File: src/rtl/cdb_arbiter.sv
// Common data bus arbiter: round-robin grant among functional-unit completions,
// with a one-entry holding register per requester and a registered broadcast.
module cdb_arbiter #(
    parameter int N_REQ  = 4,
    parameter int TAG_W  = 6,
    parameter int DATA_W = 32
) (
    input  logic                      clock,
    input  logic                      reset,
    input  logic                      squash,
    input  logic [N_REQ-1:0]          fu_valid,
    input  logic [N_REQ*TAG_W-1:0]    fu_tag,
    input  logic [N_REQ*DATA_W-1:0]   fu_data,
    output logic [N_REQ-1:0]          fu_stall,
    output logic                      cdb_valid,
    output logic [TAG_W-1:0]          cdb_tag,
    output logic [DATA_W-1:0]         cdb_data,
    output logic [$clog2(N_REQ)-1:0]  cdb_src
);

    localparam int SRC_W = $clog2(N_REQ);

    logic [N_REQ-1:0]  held_valid;
    logic [TAG_W-1:0]  held_tag  [N_REQ];
    logic [DATA_W-1:0] held_data [N_REQ];
    logic [SRC_W-1:0]  rr_ptr;

    logic [TAG_W-1:0]  in_tag  [N_REQ];
    logic [DATA_W-1:0] in_data [N_REQ];
    logic [N_REQ-1:0]  eff_req;

    logic              grant_any;
    logic [SRC_W-1:0]  grant_idx;
    logic [SRC_W:0]    scan_sum;
    logic [TAG_W-1:0]  win_tag;
    logic [DATA_W-1:0] win_data;
    logic [SRC_W-1:0]  rr_next;

    for (genvar i = 0; i < N_REQ; i++) begin : g_unpack
        assign in_tag[i]  = fu_tag[i*TAG_W +: TAG_W];
        assign in_data[i] = fu_data[i*DATA_W +: DATA_W];
        // A held entry masks any new result presented while stalled
        assign eff_req[i] = held_valid[i] | fu_valid[i];
    end

    // Scan upward from rr_ptr with wrap; first effective request wins
    always_comb begin
        grant_any = 1'b0;
        grant_idx = '0;
        scan_sum  = '0;
        for (int unsigned k = 0; k < N_REQ; k++) begin
            scan_sum = {1'b0, rr_ptr} + (SRC_W+1)'(k);
            if (scan_sum >= (SRC_W+1)'(N_REQ))
                scan_sum = scan_sum - (SRC_W+1)'(N_REQ);
            if (!grant_any && eff_req[scan_sum[SRC_W-1:0]]) begin
                grant_any = 1'b1;
                grant_idx = scan_sum[SRC_W-1:0];
            end
        end
    end

    always_comb begin
        win_tag  = held_valid[grant_idx] ? held_tag[grant_idx]  : in_tag[grant_idx];
        win_data = held_valid[grant_idx] ? held_data[grant_idx] : in_data[grant_idx];
        rr_next  = (grant_idx == SRC_W'(N_REQ-1)) ? '0 : grant_idx + SRC_W'(1);
    end

    always_ff @(posedge clock) begin
        if (reset) begin
            held_valid <= '0;
            rr_ptr     <= '0;
            cdb_valid  <= 1'b0;
            cdb_tag    <= '0;
            cdb_data   <= '0;
            cdb_src    <= '0;
        end else if (squash) begin
            held_valid <= '0;
            cdb_valid  <= 1'b0;
        end else begin
            cdb_valid <= grant_any;
            if (grant_any) begin
                cdb_tag  <= win_tag;
                cdb_data <= win_data;
                cdb_src  <= grant_idx;
                rr_ptr   <= rr_next;
            end
            for (int unsigned i = 0; i < N_REQ; i++) begin
                if (held_valid[i]) begin
                    if (grant_any && grant_idx == SRC_W'(i))
                        held_valid[i] <= 1'b0;
                end else if (fu_valid[i] && !(grant_any && grant_idx == SRC_W'(i))) begin
                    held_valid[i] <= 1'b1;
                    held_tag[i]   <= in_tag[i];
                    held_data[i]  <= in_data[i];
                end
            end
        end
    end

    assign fu_stall = held_valid;

endmodule

File: config.mk
export PLATFORM = asap7
export DESIGN_NAME = cdb_arbiter
export DESIGN_NICKNAME = d
export VERILOG_FILES = /design/src/rtl/cdb_arbiter.sv
export SDC_FILE = /design/constraint.sdc
export NUM_CORES = 1
export LEC_CHECK = 0
export ABC_CLOCK_PERIOD_IN_PS = 640
export BUFFER_PORTS_ARGS = -buffer_cell BUFx2_ASAP7_75t_R
export CORE_MARGIN = 1
export CORE_UTILIZATION = 52
export CORNER = BC
export CTS_CLUSTER_DIAMETER = 25
export DETAILED_ROUTE_END_ITERATION = 8
export GPL_ROUTABILITY_DRIVEN = 0
export PLACE_DENSITY = 0.84
export SYNTH_ARGS = -nofsm -noshare
export SYNTH_HDL_FRONTEND = slang
export SYNTH_SLANG_ARGS = --single-unit
File: constraint.sdc
# times in ps, capacitances in fF
create_clock -name clock -period 640 [get_ports clock]
set_input_delay 32 -clock clock [delete_from_list [all_inputs] [get_ports clock]]
set_output_delay 32 -clock clock [all_outputs]
set_load 2 [all_outputs]
After elaboration in Yosys (flattened, before gate mapping)
Memories as Yosys holds them, arrays and structs flattened.
Cells that the tools add are included.
{"block": "totals", "register_bits": 47, "mem_bits_rw": 152, "input_bits": 159, "output_inout_bits": 45, "elab_cells": 115, "n_memories": 2}
{"memory": "held_data", "depth": 4, "width": 32, "read_ports": 1, "rd_ports_with_merged_regs": 0, "write_ports": 4, "line_no": "25", "text": "logic [DATA_W-1:0] held_data [N_REQ];"}
{"memory": "held_tag", "depth": 4, "width": 6, "read_ports": 1, "rd_ports_with_merged_regs": 0, "write_ports": 4, "line_no": "24", "text": "logic [TAG_W-1:0] held_tag [N_REQ];"}
{"block": "op_classes", "add_sub_neg": 8, "n_lt_le_gt_ge": 10, "n_eq_ne": 3, "muxes": 59, "n_bitwise": 6, "reduce_logical": 21}
{"operator": "32-bit 2-to-1 mux", "n": 3}
{"operator": "32-bit binary-select mux with 2-bit select", "n": 1}
{"operator": "1-bit 2-to-1 mux", "n": 37}
{"operator": "2-bit 2-to-1 mux", "n": 9}
{"operator": "6-bit 2-to-1 mux", "n": 3}
{"operator": "2-bit by 3-bit < comparator with 1-bit output, second input constant", "n": 5}
{"operator": "6-bit binary-select mux with 2-bit select", "n": 1}
{"operator": "3-bit greater-or-equal comparator, second input constant", "n": 4}
{"operator": "1-bit logical AND", "n": 11}
{"operator": "1-bit binary-select mux with 2-bit select", "n": 5}
{"operator": "2-bit by 1-bit subtractor with 2-bit output, second input constant", "n": 4}
{"operator": "1-bit zero test", "n": 7}
{"operator": "2-bit by 2-bit adder with 3-bit output, second input constant", "n": 2}
{"operator": "2-bit equality test, second input constant", "n": 2}
{"operator": "1-bit OR", "n": 4}
{"operator": "2-bit by 1-bit adder with 3-bit output, second input constant", "n": 1}
{"operator": "2-bit by 3-bit greater-or-equal comparator with 1-bit output, second input constant", "n": 1}
{"operator": "2-bit inverter with 3-bit output", "n": 1}
{"operator": "2-bit by 1-bit adder with 2-bit output, second input constant", "n": 1}
{"operator": "2-bit by 1-bit equality test with 1-bit output, second input constant", "n": 1}
{"operator": "2-bit zero test", "n": 1}
{"operator": "2-bit AND reduction", "n": 1}
{"operator": "2-bit OR reduction", "n": 1}
{"operator": "1-bit inverter", "n": 1}

Depth between registers and ports, before layout
Gate-level depths: netlist (run 1).
{"block": "logic_depth", "ltp_word": 23, "ltp_mapped": 11, "depth_no_buf": 8}

Worst setup path before layout (run 1)
Ideal clock, no wire load.
{"block": "synth_timing", "path_kind": "register to register", "start": "register held_valid[2] (netlist: fu_stall[2])", "end": "register cdb_data[0]", "arrival_ps": 253.8, "t_required_ps": 630.8, "setup_slack_ps": 377.1, "stages_incl_launch_ff": 12, "period_less_slack_ps": 262.9, "cell_sequence": "DFFHQNx1 -> INVx3 -> OA211x2 -> OA21x2 -> AO221x1 -> BUFx3 -> AND3x1 -> OR4x1 -> BUFx6f -> BUFx6f -> OR3x1 -> AO32x1"}
{"block": "synth_via", "elab_chain_len": 18, "elab_cells_between_ends": 32}
{"item": "from (decl)", "line_no": "23", "text": "logic [N_REQ-1:0] held_valid;"}
{"item": "from (signal assigned)", "line_no": "70", "text": "held_valid <= '0;"}
{"item": "from (signal assigned)", "line_no": "77", "text": "held_valid <= '0;"}
{"item": "from (signal, indexed assignment)", "line_no": "90", "text": "held_valid[i] <= 1'b0;"}
{"item": "1-bit OR", "line_no": "43", "text": "assign eff_req[i] = held_valid[i] | fu_valid[i];"}
{"item": "1-bit binary-select mux with 2-bit select", "line_no": "55", "text": "if (!grant_any && eff_req[scan_sum[SRC_W-1:0]]) begin"}
{"item": "1-bit 2-to-1 mux (not written as such)", "line_no": "55"}
{"item": "1-bit 2-to-1 mux", "line_no": "55"}
{"item": "1-bit zero test", "line_no": "55"}
{"item": "1-bit logical AND", "line_no": "55"}
{"item": "1-bit 2-to-1 mux", "line_no": "55"}
{"item": "1-bit zero test", "line_no": "55"}
{"item": "1-bit logical AND", "line_no": "55"}
{"item": "1-bit 2-to-1 mux", "line_no": "55"}
{"item": "1-bit zero test", "line_no": "55"}
{"item": "1-bit logical AND", "line_no": "55"}
{"item": "2-bit 2-to-1 mux", "line_no": "55"}
{"item": "2-bit inverter with 3-bit output (not written as such)", "line_no": "64", "text": "win_data = held_valid[grant_idx] ? held_data[grant_idx] : in_data[grant_idx];"}
{"item": "32-bit binary-select mux with 2-bit select", "line_no": "64"}
{"item": "32-bit 2-to-1 mux (not written as such) (2 in series)", "line_no": "64"}
{"item": "32-bit 2-to-1 mux", "line_no": "64"}
{"item": "to (signal assigned)", "line_no": "83", "text": "cdb_data <= win_data;"}
{"item": "to (decl)", "line_no": "17", "text": "output logic [DATA_W-1:0] cdb_data,"}
Several ways; a longest one is shown, not always the timed one. The select of a mux whose other input is x is not followed.
A chain may end at the register's enable or synchronous reset.

Worst setup path in the final report (run 1)
{"block": "layout_timing", "start": "register held_valid[2] (netlist: fu_stall[2])", "end": "register cdb_data[15]"}
The elaborated chain is that of the path after synthesis.

==> results of run 1 <==
-- cell families (layout without fill, tap and decap cells) --
group           count (synthesis)  after routing
flops                         199            199
compound gates                280            280
buf+inv                       238            685
simple gates                  496            496
-- stage by stage --
| stage | utilization [%] | setup slack (ps) | instance area, um2 |
|---|---|---|---|
| 2_1_floorplan | - | 377 | 145 |
| 3_3_place_gp | 57.0 | 212 | 157 |
| 3_5_place_dp | 57.0 | 209 | 157 |
| 4_1_cts | 67.1 | 206 | 184 |
| 5_1_grt | 67.5 | 189 | 186 |
| 6_report | 67.5 | 152 | 186 |
-- metal layers --
| metal | up-vias | global-route usage, % | wire length [um] |
|---|---|---|---|
| M7 | - | 0.130 | 4 |
| M6 | 2 | 0.0179 | 0 |
| M5 | 2 | 3.10 | 133 |
| M4 | 149 | 3.24 | 512 |
| M3 | 1143 | 28.0 | 1950 |
| M2 | 6706 | 28.0 | 1210 |
| M1 | 5060 | - | - |
-- worst max-delay path: cells and delay by family (launching register included) --
family,cells,cell delay (ps)
simple gates,3,139
compound gates,4,126
buf+inv,2,55
flops,1,54
-- cell type report --
class                           instances  area, um2  share of cell area, %
Timing Repair Buffer                  524       38.6                   20.8
Clock buffer                           22       4.51                   2.43
Multi-Input combinational cell        776       73.3                   39.5
Inverter                              129       5.69                   3.06
Sequential cell                       199       58.0                   31.3
Tap cell                              122       3.56                   1.92
Clock inverter                         10       1.79                  0.967
-- power by group --
group | total, W | internal, W | switching (W)
combinational | 0.000686 | 0.000382 | 0.000304
sequential | 0.000798 | 0.000699 | 0.0000987
clock | 0.000407 | 0.000211 | 0.000197
total | 0.00189 | 0.00129 | 0.000599
-- flip-flops by register name, summed over array words and instances (netlist names) --
name       flops
held_data    128
fu_stall       4
cdb_data      32
cdb_src        2
held_tag      24
cdb_tag        6
cdb_valid      1
rr_ptr         2
-- layout by cell type (no fill, tap or decap), types with 2 or more instances in the layout --
master / netlist / layout
AND2x2: 6 / 6
AND3x1: 160 / 158
AND3x2: 0 / 2
AND4x2: 1 / 4
AO21x1: 151 / 151
AO32x1: 39 / 39
BUFx10: 0 / 16
BUFx2: 89 / 516
BUFx24: 0 / 2
BUFx3: 13 / 5
BUFx6f: 4 / 5
CKINVDCx5p33: 0 / 2
DFFHQNx1: 199 / 199
INVx1: 127 / 127
INVx5: 0 / 5
INVx8: 0 / 2
NAND2x1: 85 / 85
NOR2x1: 154 / 154
OA211x2: 81 / 81
OA21x2: 5 / 5
OR3x1: 44 / 44
OR4x1: 2 / 2
OR5x1: 38 / 38
-- worst max path at each step --
stage | startpoint | to | slack (ps) | cells past startpoint
final | fu_stall[2]$_SDFF_PP0_ | cdb_data[15]$_SDFFE_PP0P_ | 152 | 9
after global routing | fu_stall[2]$_SDFF_PP0_ | cdb_data[19]$_SDFFE_PP0P_ | 189 | 9
after CTS | fu_stall[2]$_SDFF_PP0_ | cdb_data[19]$_SDFFE_PP0P_ | 206 | 9
after detailed placement | fu_stall[2]$_SDFF_PP0_ | cdb_data[15]$_SDFFE_PP0P_ | 209 | 9
after global placement | fu_stall[2]$_SDFF_PP0_ | cdb_data[13]$_SDFFE_PP0P_ | 212 | 9
after floorplan | fu_stall[2]$_SDFF_PP0_ | cdb_data[0]$_SDFFE_PP0P_ | 377 | 11
==> key figures, run 1 <==
CTS
  • CTS tree: done
  • # resized after CTS: 0
  • Num CTS Buffers: 17
  • Clk Latency, worst-skew pair: 66 ps
  • CTS sink cnt: 199
  • Postcts setup bufs: 0
  • H-tree levels: 4
  • CTS Buffer Depth: 2
  • Hold_buf cts: 296
  • Clk root buf: BUFx4
  • Clk slew on worst S/H paths: 16 ps

Timing
  • RSZ-0062 raised after global routing: no
  • Max-slew headroom: 15.1%
  • Tcrit/Tclk final: 76.2%
  • Worst Skew: 4.99 ps
  • Worst-margin pin slew: 272 ps
  • Fmax: 2050 MHz
  • Hold Worst Slack: 3.31 ps
  • Setup Viol. Count Final: 0
  • Setup_tns: 0 ps
  • Slew Limit Fails: 0
  • Hold Vio Cnt, Final: 0
  • Post-layout min period: 488 ps

Synthesis
  • Unique masters post-synth: 28
  • Sequential share of the synthesized area: 39.9%
  • Post-synthesis adder-cell area fraction: 0%
  • Main combinational cell family by area after synthesis: simple AND/OR/NAND/NOR gates
  • Synth top area share: 39.9%
  • Post-synth ARST share: 0%
  • Simple-Gate Fraction of Synth Area: 30.7%
  • YS warnings: 1
  • Top_reg_cell synth: DFFHQNx1
  • Area leader, netlist: DFFHQNx1
  • Yosys reg bits: 199
  • Synth cell count leaders: DFFHQNx1, AND3x1, NOR2x1, AO21x1, INVx1
  • Ranking of synthesized cells by area: DFFHQNx1, AND3x1, NOR2x1
  • Synthesized net count: 1372
  • Area share of xor/xnor cells in the synthesized design: 0%
  • Syn Inst Count: 1213
  • Post-synthesis compound-gate area fraction: 19.5%
  • Mapped cell area: 145 um2
  • Syn avg cell area: 0.120 um2
  • Count leader, synth: DFFHQNx1

Global routing
  • First-pass GRT wire length: 5860 um
  • Overflow after GRT: 0
  • GRT Total Usage: 12.9%
  • Largest net degree at the start of global routing: 128
  • Vias in the first global route: 12200

Detailed routing
  • WL final: 3810 um
  • Vias: 13100
  • DRC: 0
  • Drt first pass iters: 4
  • Vias per Instance: 7.33
  • Final ANT Viol Nets: 0
  • Wire per inst: 2.14 um
  • DRT iter0 DRCs: 409

Worst hold path
  • Worst Hold Depth: 4
  • Hold Crit Start: fu_tag[10]
  • Worst min path class: primary input to flip-flop
  • Worst Hold Endpoint: held_tag[1][4]$_DFFE_PP_

Place
  • PortBufs: 203
  • DPL Wire Length: 2110 um
  • Cell count after placement: 1439

Worst setup path
  • Req. time, crit path: 702 ps
  • Worst R2R End: cdb_data[15]$_SDFFE_PP0P_
  • CP Max Fanout: 127
  • Worst-path cell chain: INVx3 -> OA211x2 -> OA21x2 -> AO221x2 -> BUFx6f -> OR3x1 -> AND4x2 -> OR5x1 -> AO32x1
  • Worst reg2reg path depth: 9
  • Critical Setup Path Class: flip-flop to flip-flop
  • Critical Path Source Type: flip-flop
  • Data arrival time of the worst path: 550 ps
  • R2r setup slk: 152 ps
  • Max stage delay on crit path: 60 ps
  • CP endpoint kind: flip-flop
  • Worst reg2reg path startpoint: fu_stall[2]$_SDFF_PP0_
  • Slowest cell on crit path: AO221x2

Die
  • Total number of placement rows: 61
  • Die Span X: 18.7 um
  • Die area: 350 um2
  • Number of I/O pins: 204
  • Effective utilization at floorplan: 52.9%
  • Die height: 18.7 um
  • Core region area: 275 um2

Cells and area
  • Layout overhead on the synthesized area: 27.6%
  • Fin nets: 1806
  • FILL cells: 1240
  • Layout cell share with drive strength beyond 1: 39.8%
  • Non-Filler Instances: 1782
  • Ant. Diodes: 0

Flow run
  • Max_cap viols: 0

Power and ir drop
  • Lkg Pwr: 113 nW
  • Power, Total: 0.00189 W
  • Pwr Density: 10200 mW/mm2
  • Peak supply drop: 6.80 mV

Outcome
  • Outcome: completed
(Power assumes the default switching activity.)
==> inputs of run 2 (changes only) <==
Settings changed: ABC_AREA from default to 1, ABC_CLOCK_PERIOD_IN_PS 640 to 470, PLACE_DENSITY 0.84 to 0.83.
Clock period 640 ps to 470 ps, I/O delays scaled along.
==> key figures, run 2 <==
Timing
  • Tcrit/Tclk final: 92.9%
  • Min setup slack post-route: 33.4 ps
  • Max-slew headroom: 20.5%
  • Slew Limit Fails: 0
  • Setup_tns: 0 ps
  • Hold Vio Cnt, Final: 0
  • RSZ-0062 raised after global routing: no
  • Fmax: 2290 MHz
  • Setup Viol. Count Final: 0
  • Worst-margin pin slew: 254 ps
  • Worst Skew: 4.24 ps
  • Post-layout min period: 437 ps

Worst setup path
  • CP endpoint kind: flip-flop
  • Critical path buffer and inverter count: 2
  • Worst-path cell chain: INVx4 -> OAI21x1 -> NAND2x1 -> NOR2x1 -> NAND2x1 -> NOR2x1 -> OAI21x1 -> BUFx6f -> NAND2x1 -> AOI21x1 -> NOR2x1 -> NAND2x1 -> NAND2x1 -> AOI21x1
  • Critical path's top delay family: simple AND/OR/NAND/NOR gates
  • Slowest cell on crit path: DFFHQNx1
  • Max stage delay on crit path: 70 ps
  • CP Max Fanout: 93
  • Req. time, crit path: 521 ps
  • Critical Setup Path Class: flip-flop to flip-flop
  • Data arrival time of the worst path: 487 ps
  • CP most frequent cell: NAND2x1
  • Critical Path Source Type: flip-flop

Die
  • Die area: 451 um2
  • Number of I/O pins: 204
  • Effective utilization at floorplan: 53.1%
  • Total number of placement rows: 70
  • Core region area: 362 um2
  • Die height: 21.2 um
  • Die Span X: 21.2 um

Global routing
  • Overflow after GRT: 0
  • GRT Total Usage: 13.5%
  • Largest net degree at the start of global routing: 94
  • First-pass GRT wire length: 7910 um
  • Vias in the first global route: 16000

Synthesis
  • Ranking of synthesized cells by area: DFFHQNx1, AOI21x1, NAND2x1
  • Synth cell count leaders: NAND2x1, AOI21x1, INVx1, DFFHQNx1, NOR2x1
  • Syn Inst Count: 1664
  • Synth top area share: 30.2%
  • YS warnings: 1
  • Sequential share of the synthesized area: 30.2%
  • Synthesized net count: 1823
  • Count leader, synth: NAND2x1
  • Area leader, netlist: DFFHQNx1
  • Post-synth ARST share: 0%
  • Syn avg cell area: 0.116 um2
  • Mapped cell area: 192 um2
  • Yosys reg bits: 199
  • Top_reg_cell synth: DFFHQNx1
  • Unique masters post-synth: 24

CTS
  • Clk root buf: BUFx4
  • Hold_buf cts: 390
  • Num CTS Buffers: 17
  • CTS Buffer Depth: 2
  • CTS sink cnt: 199
  • H-tree levels: 4
  • # resized after CTS: 0
  • Clk Latency, worst-skew pair: 66 ps
  • Clk slew on worst S/H paths: 14 ps
  • Postcts setup bufs: 0
  • CTS tree: done

Flow run
  • Max_cap viols: 0

Worst hold path
  • Worst min path class: primary input to flip-flop

Cells and area
  • Number of flip-flops under the largest register name: 128
  • FILL cells: 1746
  • Area of the multi-input gates: 115 um2
  • Commonest non-fill, non-tap cell in the layout: BUFx2
  • Layout overhead on the synthesized area: 24.4%
  • Layout cell share with drive strength beyond 1: 31.2%
  • Most flops, register: held_data
  • Top Registers: held_data: 128 flops, cdb_data: 32 flops, held_tag: 24 flops
  • FF/Latch Area: 58.0 um2
  • Fin nets: 2340
  • Ant. Diodes: 0
  • Commonest cells after routing, fill and taps aside: BUFx2, NAND2x1, AOI21x1, INVx1, DFFHQNx1

Outcome
  • Outcome: completed

Place
  • PortBufs: 203
  • DPL Wire Length: 3070 um
  • Placement Setup Slack: 66.0 ps

Detailed routing
  • Drt first pass iters: 4
  • Final ANT Viol Nets: 0
  • Vias: 16400
  • Wire per inst: 2.14 um
  • WL final: 4980 um
  • Vias per Instance: 7.04
  • DRT iter0 DRCs: 255
  • DRC: 0
run 2: metal layers:
layer	global-route usage [%]	vias up	wire, um
M3	28.4	1284	2480
M2	30.4	8630	1690
M6	0	0	0
M1	-	6336	-
M5	3.18	0	165
M7	0	-	0
M4	3.27	179	650
run 2: through the flow:
step / hold slack, ps / cells / util [%] / instance area [um2]
after floorplan: 25.7 / 1664 / - / 192
after global placement: 34.7 / 1912 / 56.5 / 205
after detailed placement: 35.0 / 1912 / 56.5 / 205
after CTS: -1.34 / 2333 / 66.0 / 239
after global routing: 0.0764 / 2333 / 66.0 / 239
final: 1.99 / 2333 / 66.0 / 239
run 2: worst min-delay path, stage by stage:
cell and delay, ps:
BUFx2 12, INVx1 7, AND2x2 17, NAND2x1 12, AOI21x1 7
run 2: cells by family after synthesis:
group | synth area share, %
simple gates | 33.0
compound gates | 26.5
buf+inv | 10.1
flops | 30.2
xor+xnor | 0.167
run 2: cell type report:
class | count | share of cell area, %
Tap cell | 140 | 1.71
Timing Repair Buffer | 627 | 19.5
Clock buffer | 25 | 2.21
Sequential cell | 199 | 24.3
Clock inverter | 6 | 0.238
Multi-Input combinational cell | 1127 | 48.2
Inverter | 209 | 3.89
run 2: path summary, 6_finish.rpt:
| path | start | endpoint | slack [ps] | cells after the start |
|---|---|---|---|---|
| min | squash | rr_ptr[0]$_SDFFE_PP0P_ | 2 | 5 |
| max reg2reg | rr_ptr[0]$_SDFFE_PP0P_ | cdb_data[9]$_SDFFE_PP0P_ | 33 | 14 |
| max | rr_ptr[0]$_SDFFE_PP0P_ | cdb_data[9]$_SDFFE_PP0P_ | 33 | 14 |
| min reg2reg | held_data[1][20]$_DFFE_PP_ | held_data[1][20]$_DFFE_PP_ | 35 | 1 |
Power of run 2 is not shown: default switching activity piles up to over one toggle a cycle in this logic, so the estimate is an artifact.
